$ cat config.mk
export PLATFORM = ihp-sg13g2
export DESIGN_NAME = alu_arbiter_flat
export DESIGN_NICKNAME = d
export VERILOG_FILES = /design/src/rtl/alu_arbiter_if.sv /design/src/rtl/alu_arbiter.sv /design/src/flat_wrapper.sv
export SDC_FILE = /design/constraint.sdc
export NUM_CORES = 1
export LEC_CHECK = 0
export BUFFER_PORTS_ARGS = -buffer_cell sg13g2_buf_4
export CAP_MARGIN = 20
export CORE_AREA = 22 22 210 213
export DETAILED_ROUTE_END_ITERATION = 8
export DIE_AREA = 0 0 232 235
export HOLD_SLACK_MARGIN = 0.02
export MAX_ROUTING_LAYER = Metal4
export PLACE_DENSITY = 0.57
export SLEW_MARGIN = 20
export SYNTH_ARGS = -nofsm -noshare
export SYNTH_HDL_FRONTEND = slang
export SYNTH_SLANG_ARGS = --single-unit
$ cat constraint.sdc
create_clock -name clk -period 1.5 [get_ports clk]
set_input_delay 0.3 -clock clk [delete_from_list [all_inputs] [get_ports clk]]
set_output_delay 0.3 -clock clk [all_outputs]
set_load 0.03 [all_outputs]
$ cat src/rtl/alu_arbiter_if.sv
// Requester, ALU and response signals for alu_arbiter, with arbiter-side (slave)
// and environment-side (master) modports.
interface alu_arbiter_if #(
  parameter int DATA_W = 32,
  parameter int CNT_W  = 16
);
  logic              req0_valid;
  logic              req0_ready;
  logic [DATA_W-1:0] req0_a;
  logic [DATA_W-1:0] req0_b;
  logic [3:0]        req0_op;

  logic              req1_valid;
  logic              req1_ready;
  logic [DATA_W-1:0] req1_a;
  logic [DATA_W-1:0] req1_b;
  logic [3:0]        req1_op;

  logic [DATA_W-1:0] alu_a;
  logic [DATA_W-1:0] alu_b;
  logic [3:0]        alu_op;
  logic [DATA_W-1:0] alu_result;
  logic              alu_zero;

  logic              rsp_valid;
  logic              rsp_ready;
  logic [DATA_W-1:0] rsp_result;
  logic              rsp_zero;
  logic              rsp_id;
  logic [CNT_W-1:0]  ops_done;

  modport slave (
    input  req0_valid, req0_a, req0_b, req0_op,
    input  req1_valid, req1_a, req1_b, req1_op,
    input  alu_result, alu_zero, rsp_ready,
    output req0_ready, req1_ready,
    output alu_a, alu_b, alu_op,
    output rsp_valid, rsp_result, rsp_zero, rsp_id, ops_done
  );

  modport master (
    output req0_valid, req0_a, req0_b, req0_op,
    output req1_valid, req1_a, req1_b, req1_op,
    output alu_result, alu_zero, rsp_ready,
    input  req0_ready, req1_ready,
    input  alu_a, alu_b, alu_op,
    input  rsp_valid, rsp_result, rsp_zero, rsp_id, ops_done
  );
endinterface

$ cat src/rtl/alu_arbiter.sv
// Two-requester front end for a shared combinational 32-bit ALU: IDLE/EXEC/RESP.
// Define ALU_ARB_RR_EN for round-robin arbitration; otherwise requester 0 has fixed priority.
module alu_arbiter #(
  parameter int DATA_W = 32,
  parameter int CNT_W  = 16
) (
  input  logic          clk,
  input  logic          reset,
  alu_arbiter_if.slave  bus
);
  typedef enum logic [1:0] {IDLE, EXEC, RESP} state_t;

  state_t            state_reg, state_next;
  logic [DATA_W-1:0] a_reg, b_reg;
  logic [3:0]        op_reg;
  logic              id_reg;
  logic [DATA_W-1:0] rsp_result_reg;
  logic              rsp_zero_reg;
  logic [CNT_W-1:0]  ops_done_reg;

  logic any_valid;
  logic grant;
  logic accept;
  logic rsp_fire;

  assign any_valid = bus.req0_valid | bus.req1_valid;

`ifdef ALU_ARB_RR_EN
  logic last_grant_reg;

  // A lone requester wins outright; a tie goes to whoever did not win last.
  always_comb begin
    grant = bus.req1_valid;
    if (bus.req0_valid && bus.req1_valid) begin
      grant = ~last_grant_reg;
    end
  end

  always_ff @(posedge clk) begin
    if (reset) begin
      last_grant_reg <= 1'b1;
    end else if (accept) begin
      last_grant_reg <= grant;
    end
  end
`else
  assign grant = ~bus.req0_valid;
`endif

  always_comb begin
    state_next = state_reg;
    accept     = 1'b0;
    rsp_fire   = 1'b0;
    case (state_reg)
      IDLE: begin
        if (any_valid && !reset) begin
          accept     = 1'b1;
          state_next = EXEC;
        end
      end
      EXEC: begin
        state_next = RESP;
      end
      RESP: begin
        if (bus.rsp_ready) begin
          rsp_fire   = 1'b1;
          state_next = IDLE;
        end
      end
      default: begin
        state_next = IDLE;
      end
    endcase
  end

  always_ff @(posedge clk) begin
    if (reset) begin
      state_reg      <= IDLE;
      a_reg          <= '0;
      b_reg          <= '0;
      op_reg         <= '0;
      id_reg         <= 1'b0;
      rsp_result_reg <= '0;
      rsp_zero_reg   <= 1'b0;
      ops_done_reg   <= '0;
    end else begin
      state_reg <= state_next;
      if (accept) begin
        a_reg  <= grant ? bus.req1_a  : bus.req0_a;
        b_reg  <= grant ? bus.req1_b  : bus.req0_b;
        op_reg <= grant ? bus.req1_op : bus.req0_op;
        id_reg <= grant;
      end
      // The ALU is combinational, so its output is settled by the end of EXEC.
      if (state_reg == EXEC) begin
        rsp_result_reg <= bus.alu_result;
        rsp_zero_reg   <= bus.alu_zero;
      end
      if (rsp_fire) begin
        ops_done_reg <= ops_done_reg + 1'b1;
      end
    end
  end

  assign bus.req0_ready = accept & ~grant;
  assign bus.req1_ready = accept & grant;

  assign bus.alu_a  = a_reg;
  assign bus.alu_b  = b_reg;
  assign bus.alu_op = op_reg;

  assign bus.rsp_valid  = (state_reg == RESP);
  assign bus.rsp_result = rsp_result_reg;
  assign bus.rsp_zero   = rsp_zero_reg;
  assign bus.rsp_id     = id_reg;
  assign bus.ops_done   = ops_done_reg;
endmodule

$ cat src/flat_wrapper.sv
// flat-port wrapper written by rule: the top's interface ports become plain ports
module alu_arbiter_flat 
#(
  parameter int DATA_W = 32,
  parameter int CNT_W  = 16
)
  (clk, reset, bus_req0_valid, bus_req0_a, bus_req0_b, bus_req0_op, bus_req1_valid, bus_req1_a, bus_req1_b, bus_req1_op, bus_alu_result, bus_alu_zero, bus_rsp_ready, bus_req0_ready, bus_req1_ready, bus_alu_a, bus_alu_b, bus_alu_op, bus_rsp_valid, bus_rsp_result, bus_rsp_zero, bus_rsp_id, bus_ops_done);
  alu_arbiter_if #(.DATA_W(DATA_W), .CNT_W(CNT_W)) bus_i ();
  input  logic clk;
  input  logic reset;
  input wire logic [$bits(bus_i.req0_valid)-1:0] bus_req0_valid;
  input wire logic [$bits(bus_i.req0_a)-1:0] bus_req0_a;
  input wire logic [$bits(bus_i.req0_b)-1:0] bus_req0_b;
  input wire logic [$bits(bus_i.req0_op)-1:0] bus_req0_op;
  input wire logic [$bits(bus_i.req1_valid)-1:0] bus_req1_valid;
  input wire logic [$bits(bus_i.req1_a)-1:0] bus_req1_a;
  input wire logic [$bits(bus_i.req1_b)-1:0] bus_req1_b;
  input wire logic [$bits(bus_i.req1_op)-1:0] bus_req1_op;
  input wire logic [$bits(bus_i.alu_result)-1:0] bus_alu_result;
  input wire logic [$bits(bus_i.alu_zero)-1:0] bus_alu_zero;
  input wire logic [$bits(bus_i.rsp_ready)-1:0] bus_rsp_ready;
  output wire logic [$bits(bus_i.req0_ready)-1:0] bus_req0_ready;
  output wire logic [$bits(bus_i.req1_ready)-1:0] bus_req1_ready;
  output wire logic [$bits(bus_i.alu_a)-1:0] bus_alu_a;
  output wire logic [$bits(bus_i.alu_b)-1:0] bus_alu_b;
  output wire logic [$bits(bus_i.alu_op)-1:0] bus_alu_op;
  output wire logic [$bits(bus_i.rsp_valid)-1:0] bus_rsp_valid;
  output wire logic [$bits(bus_i.rsp_result)-1:0] bus_rsp_result;
  output wire logic [$bits(bus_i.rsp_zero)-1:0] bus_rsp_zero;
  output wire logic [$bits(bus_i.rsp_id)-1:0] bus_rsp_id;
  output wire logic [$bits(bus_i.ops_done)-1:0] bus_ops_done;
  assign bus_i.req0_valid = bus_req0_valid;
  assign bus_i.req0_a = bus_req0_a;
  assign bus_i.req0_b = bus_req0_b;
  assign bus_i.req0_op = bus_req0_op;
  assign bus_i.req1_valid = bus_req1_valid;
  assign bus_i.req1_a = bus_req1_a;
  assign bus_i.req1_b = bus_req1_b;
  assign bus_i.req1_op = bus_req1_op;
  assign bus_i.alu_result = bus_alu_result;
  assign bus_i.alu_zero = bus_alu_zero;
  assign bus_i.rsp_ready = bus_rsp_ready;
  assign bus_req0_ready = bus_i.req0_ready;
  assign bus_req1_ready = bus_i.req1_ready;
  assign bus_alu_a = bus_i.alu_a;
  assign bus_alu_b = bus_i.alu_b;
  assign bus_alu_op = bus_i.alu_op;
  assign bus_rsp_valid = bus_i.rsp_valid;
  assign bus_rsp_result = bus_i.rsp_result;
  assign bus_rsp_zero = bus_i.rsp_zero;
  assign bus_rsp_id = bus_i.rsp_id;
  assign bus_ops_done = bus_i.ops_done;
  alu_arbiter #(.DATA_W(DATA_W), .CNT_W(CNT_W)) u_core (.clk(clk), .reset(reset), .bus(bus_i));
endmodule
==> results of run 1 <==
-- per-layer routing --
layer | up-vias | GRT usage
Metal5 | - | -
Metal1 | 3037 | -
Metal3 | 12 | 0.131
Metal4 | 0 | 0
Metal2 | 2383 | 0.174
-- stage by stage --
step	worst slack, ps	cells	instance area [um2]
final	132	1116	17600
after CTS	20.0	1115	17600
after global routing	21.1	1116	17600
after detailed placement	118	1057	16000
after global placement	155	1057	16000
after floorplan	170	740	11600
-- layout make-up --
type | instances | area (um2) | share of cell area
repair buffers | 368 | 4910 | 0.279
flip-flops and latches | 120 | 5880 | 0.334
inverters | 8 | 49.0 | 0.00278
clock buffers | 49 | 1500 | 0.0854
tie cells | 120 | 871 | 0.0495
clock inverters | 8 | 43.5 | 0.00247
multi-input cells | 443 | 4350 | 0.247
-- repair_timing --
action | 4_1_cts | 5_1_grt
resized for setup | 1 | 3
endpoints found under the setup margin | 1 | 1
hold buffers | 0 | 0
pin swaps | 0 | 1
setup buffers | 1 | 1
hold endpoints to repair | 0 | 0
-- logic make-up after synthesis --
family,after synthesis,share of synthesized area
AO/OA/AOI/OAI,50,0.0427
XOR/XNOR,8,0.0108
buffers and inverters,57,0.0499
flip-flops,120,0.546
multiplexers,68,0.115
other,1,0.000674
AND/OR/NAND/NOR,317,0.235
-- cell usage in the layout (no fill, tap or decap), types with 8 or more instances in the layout --
cell type    n
buf_4      300
nor2_1     149
tiehi      120
dfrbpq_1   118
nor3_1      72
nand2_1     70
mux2_1      68
buf_1       59
a21oi_1     40
buf_8       36
buf_16      16
inv_1       15
o21ai_1      9
xnor2_1      8
-- power breakdown --
group / switching [mW] / internal (mW) / total [mW]
clock network: 1.25 / 3.17 / 4.42
registers: 0.0839 / 4.63 / 4.72
logic: 0.665 / 0.681 / 1.35
-- worst max-delay path, stage by stage, from the launching register on --
cell	delay [ps]
dfrbpq_2	210
nor3_2	110
nand2b_1	80
buf_2	110
nor2_1	70
buf_4	130
-- how the worst min path moves through the flow --
stage / cells after the start / endpoint / slack (ps) / start
3_3_place_gp: 2 / u_core.bus.rsp_result[22] / 290 / u_core.bus.rsp_result[22]
6_report: 3 / u_core.bus.rsp_result[22] / 100 / bus_alu_result[22]
3_5_place_dp: 2 / u_core.bus.rsp_result[22] / 290 / u_core.bus.rsp_result[22]
5_1_grt: 3 / u_core.bus.rsp_result[19] / 70 / bus_alu_result[19]
4_1_cts: 3 / u_core.bus.rsp_result[22] / 70 / bus_alu_result[22]
2_1_floorplan: 2 / u_core.bus.rsp_result[2] / 370 / u_core.bus.rsp_result[2]
==> flow_summary.yaml, run 1 <==
status:
  status: "finished with violations"
  violations: "max-fanout violations"
power:
  ir_worst_vdd_uv: 17700
  leakage_nw: 1260
  power.density_nw_per_um2: 596
  p_total_mw: 10.5
floorplan:
  die_w_um: 232
  die-area_um2: 54500
  start_util: 0.303
  fp.dieH_um: 235
  ios: 295
  taps: 0
  core_um2: 35500
  rows: 50
cells_and_area:
  final_net_count: 1284
  area_delta_synth_final_pct: 63.6
  fin_util: 0.496
  nFillCells: 2081
  diodes: 0
  drive_gt1_frac: 0.325
logic_synthesis:
  ys_warn_count: 1
  ys_seq_area_frac: 0.546
  synth_top_cell_by_area: "dfrbpq_1"
  synth_cells: 621
  netlist_area_um2: 10800
  synth_most_common_cell: "nor2_1"
  synth_area_leaders: "dfrbpq_1 (55%), mux2_1 (11%), nor2_1 (10%), nor3_1 (6.2%), nand2_1 (4.7%)"
  yosys.cell_types.count: 25
  synth_common_cells: "nor2_1 (149), dfrbpq_1 (120), nor3_1 (73), nand2_1 (70), mux2_1 (68)"
  yosys.area.top_type_share: 0.546
  synth-seq-cells: 120
  synth-main-ff-cell: "dfrbpq_1"
  avgSynthCellArea_um2: 17.3
sta:
  period_minus_slack_ps: 1370
  timing.hold.ws_ps: 102
  rsz0062_at_grt: "false"
  timing.final.crit_share: 0.912
  setup_violations: 0
  finClkSkew_ps: 7.01
  hold_viol: 0
  slew_viol_final: 0
  max_clock_freq_mhz: 731
  drv_fanout: 1
  worst_pin_slew_ps: 425
  slew_headroom: 0.830
  setup_tns_ps: 0
worst_setup_path:
  reg2reg_slack_ps: 310
  critical_path_class: "flip-flop to output pin"
  crit_end: "bus_req1_ready"
  cp-end-kind: "output pin"
  arrival_ps: 1070
  rr_endpoint: "u_core.bus.ops_done[14]"
  required_ps: 1200
  critical_path.startpoint: "u_core.state_reg[0]"
  r2r_cells: 5
  cp_max_fo: 5
  crit_path_start_kind: "flip-flop"
  rr_startpoint: "u_core.bus.ops_done[2]"
flow_run:
  drv_cap: 0
route:
  dr.first_iter.drc_count: 170
  wl_metal4_um: 58
  drtPass1Iterations: 4
  routed.top_layer: "Metal4"
  via_count: 5432
  routedWlPerCell_um: 27.1
  routed_via_density: 4.87
  drt-metal2-wl_um: 15200
  ant_nets: 0
  metal3WireLength_um: 15000
  drt_drc_violations_left: 0
  totalWireLength_um: 30200
global_route:
  grt_max_degree: 17
  grt_pass1_vias: 6078
  grt_antenna_before_repair: 0
  track_usage: 0.104
  gr-total-overflow: 0
  grt_pass1_wl_um: 45100
cts:
  cts-htree-levels: 5
  clk_path_buf_depth: 3
  cts.sinks: 120
  cts_tree: "done"
  clock_latency_ps: 370
  numCtsBuffers: 49
  path_clk_slew_ps: 20
  cts_root_buf: "buf_8"
placement:
  place_congestion: 0.776
  portBuffers: 294
  dp_hpwl_um: 25500
min_path:
  holdCritPathClass: "primary input to flip-flop"
Power figures use the tool's default switching activity.
==> inputs of run 2 (changes only) <==
--- a/config.mk
+++ b/config.mk
@@ -5,14 +5,15 @@
 export SDC_FILE = /design/constraint.sdc
 export NUM_CORES = 1
 export LEC_CHECK = 0
-export BUFFER_PORTS_ARGS = -buffer_cell sg13g2_buf_4
 export CAP_MARGIN = 20
 export CORE_AREA = 22 22 210 213
 export DETAILED_ROUTE_END_ITERATION = 8
 export DIE_AREA = 0 0 232 235
+export DONT_BUFFER_PORTS = 1
 export HOLD_SLACK_MARGIN = 0.02
 export MAX_ROUTING_LAYER = Metal4
-export PLACE_DENSITY = 0.57
+export PLACE_DENSITY = 0.47
+export SKIP_CTS_REPAIR_TIMING = 1
 export SLEW_MARGIN = 20
 export SYNTH_ARGS = -nofsm -noshare
 export SYNTH_HDL_FRONTEND = slang
==> constraint.sdc (replaced) <==
create_clock -name clk -period 1.43 [get_ports clk]
set_input_delay 0.286 -clock clk [delete_from_list [all_inputs] [get_ports clk]]
set_output_delay 0.286 -clock clk [all_outputs]
set_load 0.03 [all_outputs]
==> run 2 against run 1 <==
The run ends with negative hold slack, max-fanout violations unresolved. First-iteration DRC count increased by 1.8%. Global-route usage decreased by 1.3 points. Combinational power decreased by 51%. Non-clock buffer count decreased by 278. Total power increased by 0.34%. Largest cell class unchanged. Final area decreased by 21%.
==> flow_summary.yaml, run 2 (synthesized netlist as in run 1, its figures left out) <==
cts:
  cts-htree-levels: 5
  cts.sinks: 120
  numCtsBuffers: 49
  cts_tree: "done"
  path_clk_slew_ps: 20
  clock_latency_ps: 360
  clk_path_buf_depth: 3
  cts_root_buf: "buf_8"
cells_and_area:
  area_delta_synth_final_pct: 29.0
  final_area_um2: 13900
  layout_commonest_cell: "nor2_1"
  final_net_count: 1006
  final_cell_mix: "nor2_1 (148), tiehi (120), dfrbpq_1 (118), nor3_1 (72), nand2_1 (70)"
  nFillCells: 2208
  drive_gt1_frac: 0.0871
  multi_input_area_um2: 4360
  diodes: 0
  seqCellArea_um2: 5880
power:
  leakage_nw: 1440
  ir_worst_vdd_uv: 27500
  power.density_nw_per_um2: 758
global_route:
  globalRoutemetal3Util: 0.119
  grt_pass1_vias: 4850
  grt_antenna_before_repair: 0
  track_usage: 0.0912
  globalRoutemetal4Util: 0
  grt_max_degree: 121
  grt_pass1_wl_um: 39100
  top_usage_layer: "Metal2"
  use_metal2: 0.146
  gr-total-overflow: 0
floorplan:
  die_w_um: 232
  start_util: 0.303
  core_um2: 35500
  fp.dieH_um: 235
  taps: 0
  rows: 50
  die-area_um2: 54500
  ios: 295
route:
  dr.first_iter.drc_count: 173
  totalWireLength_um: 27500
  drtPass1Iterations: 4
  routed_via_density: 5.53
  routedWlPerCell_um: 32.8
  metal3WireLength_um: 13700
  drt_drc_violations_left: 0
  drt-metal2-wl_um: 13700
  ant_nets: 0
  via_count: 4631
  wl_metal4_um: 89
sta:
  fin_ws_ps: 155
  worst_pin_slew_ps: 266
  setup_violations: 0
  period_minus_slack_ps: 1270
  finClkSkew_ps: 7.25
  slew_headroom: 0.894
  rsz0062_at_grt: "false"
  hold_viol: 8
  max_clock_freq_mhz: 784
  timing.final.crit_share: 0.891
  slew_viol_final: 0
  timing.hold.ws_ps: -5.41
  drv_fanout: 2
min_path:
  holdCritPathClass: "primary input to flip-flop"
worst_setup_path:
  cp_max_fo: 5
  crit_chain: "nor3_2, buf_2, nand2b_2, nor2_2, buf_8"
  critical_path_class: "flip-flop to output pin"
  required_ps: 1140
  critPathBufInv: 2
  cp-end-kind: "output pin"
  critPathMaxStageDelay_ps: 200
  crit_path_start_kind: "flip-flop"
  crit_slowest_cell: "dfrbpq_2"
  arrival_ps: 990
  path_delay_family: "simple AND/OR/NAND/NOR gates"
placement:
  portBuffers: 0
  dp_hpwl_um: 21700
  place_ws_ps: 119
  place_congestion: 0.787
  placed_cell_area_um2: 11800
status:
  status: "finished with violations"
  violations: "negative hold slack, max-fanout violations"
flow_run:
  drv_cap: 0
-- run 2: cell count changes in the layout (fill, tap and decap cells not counted) --
cell and delta:
buf_1 -17, buf_16 +2, buf_2 -3, buf_4 -296
buf_8 +5, dlygate4sd3_1 +31, nand2b_1 -1, nand2b_2 +1
nor2_1 -1, nor2_2 +1
-- run 2: where the power goes --
group	internal (mW)	switching, mW	total [mW]
registers	4.86	0.359	5.22
clock network	3.32	1.31	4.64
logic	0.347	0.314	0.661
-- run 2: through the flow --
step                      power, mW  std cells   util  TNS (ps)
after floorplan                5.65        740      -         0
after global placement         5.85        751  0.333         0
after detailed placement       5.86        751  0.333         0
after CTS                      10.6        808  0.377      -105
after global routing           10.9        838  0.391         0
final                          10.5        838  0.391         0
-- run 2: worst paths after layout --
kind,slack [ps],depth (start not counted),endpoint,start
max reg2reg,290,6,u_core.bus.ops_done[8],u_core.bus.ops_done[4]
max,160,5,bus_req1_ready,u_core.state_reg[1]
min,-5,1,u_core.bus.rsp_result[0],reset
min reg2reg,390,2,u_core.bus.rsp_result[7],u_core.bus.rsp_result[7]
-- run 2: worst reg2reg max path: cells and delay by family, from the launching register on --
| kind | cells | stage delay [ps] |
|---|---|---|
| and+or+nand+nor | 2 | 390 |
| AOI/OAI and AO/OA | 2 | 180 |
| DFF | 1 | 180 |
| buffers and inverters | 2 | 250 |
-- run 2: layer usage --
metal	up-vias	part of all wire
Metal5	-	0
Metal4	0	0.0032
Metal3	24	0.50
Metal2	2130	0.50
Metal1	2477	-
-- run 2: layout make-up --
| type | instances | share of cell area |
|---|---|---|
| tie | 120 | 0.0627 |
| timing repair buffer | 90 | 0.0847 |
| clock inverter | 8 | 0.00314 |
| clock buffer | 49 | 0.108 |
| sequential | 120 | 0.424 |
| inverter | 8 | 0.00353 |
| multi-input combinational | 443 | 0.314 |
==> inputs of run 3 (changes only) <==
--- a/config.mk
+++ b/config.mk
@@ -5,14 +5,15 @@
 export SDC_FILE = /design/constraint.sdc
 export NUM_CORES = 1
 export LEC_CHECK = 0
+export ABC_AREA = 1
 export CAP_MARGIN = 20
-export CORE_AREA = 22 22 210 213
+export CORE_AREA = 24 24 201 204
 export DETAILED_ROUTE_END_ITERATION = 8
-export DIE_AREA = 0 0 232 235
+export DIE_AREA = 0 0 225 228
 export DONT_BUFFER_PORTS = 1
 export HOLD_SLACK_MARGIN = 0.02
 export MAX_ROUTING_LAYER = Metal4
-export PLACE_DENSITY = 0.47
+export PLACE_DENSITY = 0.48
 export SKIP_CTS_REPAIR_TIMING = 1
 export SLEW_MARGIN = 20
 export SYNTH_ARGS = -nofsm -noshare
==> run 3 against run 2 <==
The run ends with negative hold slack, max-fanout violations, negative setup slack unresolved. Area after synthesis is 11% lower. Global-route usage is 0.82 points higher. Total power is 0.83% lower. Sequential share of layout area is 0.31 points higher. Cell count is 0.95% lower. Utilization is 5.7 points higher. Critical path type unchanged. Hold slack better by 4.5 ps. Via count is 2.0% higher. Combinational power is 6.1% lower.
==> flow_summary.yaml, run 3 <==
status:
  status: "finished with violations"
  violations: "negative hold slack, max-fanout violations, negative setup slack"
logic_synthesis:
  synth-main-ff-cell: "dfrbpq_1"
  ys_warn_count: 1
  netlist_area_um2: 9550
  synth_top_cell_by_area: "dfrbpq_1"
  avgSynthCellArea_um2: 17.6
  synth_common_cells: "dfrbpq_1 (120), a21oi_1 (78), nand2_1 (49), inv_1 (45), nor2_1 (44)"
  synth_area_leaders: "dfrbpq_1 (62%), a21oi_1 (7.4%), a22oi_1 (4.9%), a221oi_1 (3.8%), nand2_1 (3.7%)"
  yosys.area.top_type_share: 0.616
  synth_most_common_cell: "dfrbpq_1"
  synth_cells: 542
  synth-seq-cells: 120
  ys_seq_area_frac: 0.616
  yosys.cell_types.count: 23
placement:
  place_congestion: 0.775
  placed_cell_area_um2: 11100
  dp_hpwl_um: 22900
  place_ws_ps: -82.2
  portBuffers: 0
sta:
  max_clock_freq_mhz: 677
  drv_fanout: 2
  fin_ws_ps: -46.8
  setup_violations: 5
  slew_viol_final: 0
  rsz0062_at_grt: "true"
  timing.hold.ws_ps: -0.915
  hold_viol: 1
  timing.final.crit_share: 1.03
  period_minus_slack_ps: 1480
  worst_pin_slew_ps: 571
  finClkSkew_ps: 4.80
  slew_headroom: 0.772
power:
  leakage_nw: 1160
  ir_worst_vdd_uv: 15900
  p_total_mw: 10.4
  switching_share: 0.187
  clkPwrFrac: 0.445
  seqPwrFrac: 0.495
  power.density_nw_per_um2: 757
  internal_power_mw: 8.48
  switchingPower_mw: 1.95
  power_frac_comb: 0.060
cells_and_area:
  final_cell_mix: "tiehi (120), dfrbpq_1 (118), a21oi_1 (78), buf_1 (64), dlygate4sd3_1 (58)"
  nFillCells: 1824
  drive_gt1_frac: 0.116
  area_delta_synth_final_pct: 44.3
  final_area_um2: 13800
  layout_commonest_cell: "tiehi"
  diodes: 0
  final_net_count: 998
route:
  dr.first_iter.drc_count: 227
  drtPass1Iterations: 4
  totalWireLength_um: 29600
  routed_via_density: 5.69
  via_count: 4725
  routedWlPerCell_um: 35.6
  drt_drc_violations_left: 0
  ant_nets: 0
worst_setup_path:
  crit_chain: "buf_8, nor4_2, buf_2, inv_4, nor2_2, buf_8, buf_16"
  path_delay_family: "buffers and inverters"
  path_common_cell: "buf_8"
  critPathBufInv: 5
  required_ps: 1140
  cp-end-kind: "output pin"
  crit_path_start_kind: "flip-flop"
  critPathMaxStageDelay_ps: 190
  cp_max_fo: 8
  critical_path_class: "flip-flop to output pin"
  arrival_ps: 1190
  crit_slowest_cell: "dfrbpq_2"
global_route:
  grt_pass1_wl_um: 39300
  track_usage: 0.0995
  grt_antenna_before_repair: 0
  grt_pass1_vias: 4648
  gr-total-overflow: 0
  grt_max_degree: 86
cts:
  cts.sinks: 120
  clock_latency_ps: 370
  cts_root_buf: "buf_8"
  clk_path_buf_depth: 3
  cts_tree: "done"
  path_clk_slew_ps: 20
  cts-htree-levels: 5
  numCtsBuffers: 49
floorplan:
  die_w_um: 225
  fp.dieH_um: 228
  taps: 0
  rows: 46
  start_util: 0.311
  die-area_um2: 51300
  ios: 295
  core_um2: 30700
flow_run:
  drv_cap: 0
min_path:
  holdCritPathClass: "primary input to flip-flop"
run 3: cell count changes in the layout (fill, tap and decap cells not counted), sizes merged, moves of 27 or more:
cell | before | now
a21oi | 41 | 78
a22oi | 0 | 43
buf | 108 | 146
dlygate4sd3 | 31 | 58
inv | 16 | 54
mux2 | 68 | 0
nor2 | 149 | 46
nor2b | 2 | 30
nor3 | 73 | 16
run 3: stage by stage:
step,util,setup TNS [ps],std cells,hold slack [ps]
final,0.449,-177,830,-0.915
after detailed placement,0.361,-1140,704,391
after CTS,0.411,-617,761,-13.9
after global placement,0.361,-950,704,388
after floorplan,-,-22.5,661,371
after global routing,0.449,-721,830,17.3
run 3: final cells by class:
class / instances / area [um2] / share of cell area
sequential: 120 / 5880 / 0.427
timing repair buffer: 155 / 2110 / 0.153
clock buffer: 49 / 1500 / 0.109
inverter: 46 / 261 / 0.0190
tie: 120 / 871 / 0.0632
multi-input combinational: 332 / 3110 / 0.226
clock inverter: 8 / 43.5 / 0.00316
run 3: cell families after synthesis:
logic type | Yosys count | synth area share
AOI/OAI and AO/OA | 181 | 0.194
and+or+nand+nor | 151 | 0.129
DFF | 120 | 0.616
buffers and inverters | 89 | 0.0600
other | 1 | 0.000760
run 3: path summary, 6_finish.rpt:
path              slack (ps)                     from                 endpoint  cells past startpoint
hold / removal          -0.9                    reset     u_core.bus.alu_a[13]                      1
setup / recovery         -50      u_core.state_reg[1]           bus_req1_ready                      7
hold reg to reg          430  u_core.bus.ops_done[10]  u_core.bus.ops_done[10]                      2
setup reg to reg         -50      u_core.state_reg[0]  u_core.bus.ops_done[15]                     11
run 3: power by group through the flow:
stage,clock (mW),combinational [mW],sequential (mW)
global placement,0,0.462,5.21
detailed placement,0,0.476,5.21
global route,4.92,0.688,5.18
floorplan,0,0.319,5.13
finish,4.65,0.621,5.16
CTS,4.71,0.479,5.17
run 3: routing by layer:
metal / vias to the layer above / GRT usage / share of wire / wire length, um
Metal1: 2427 / - / - / -
Metal2: 2192 / 0.172 / 0.52 / 15500
Metal3: 106 / 0.119 / 0.45 / 13300
Metal4: 0 / 0.00155 / 0.027 / 799
Metal5: - / - / 0 / 0
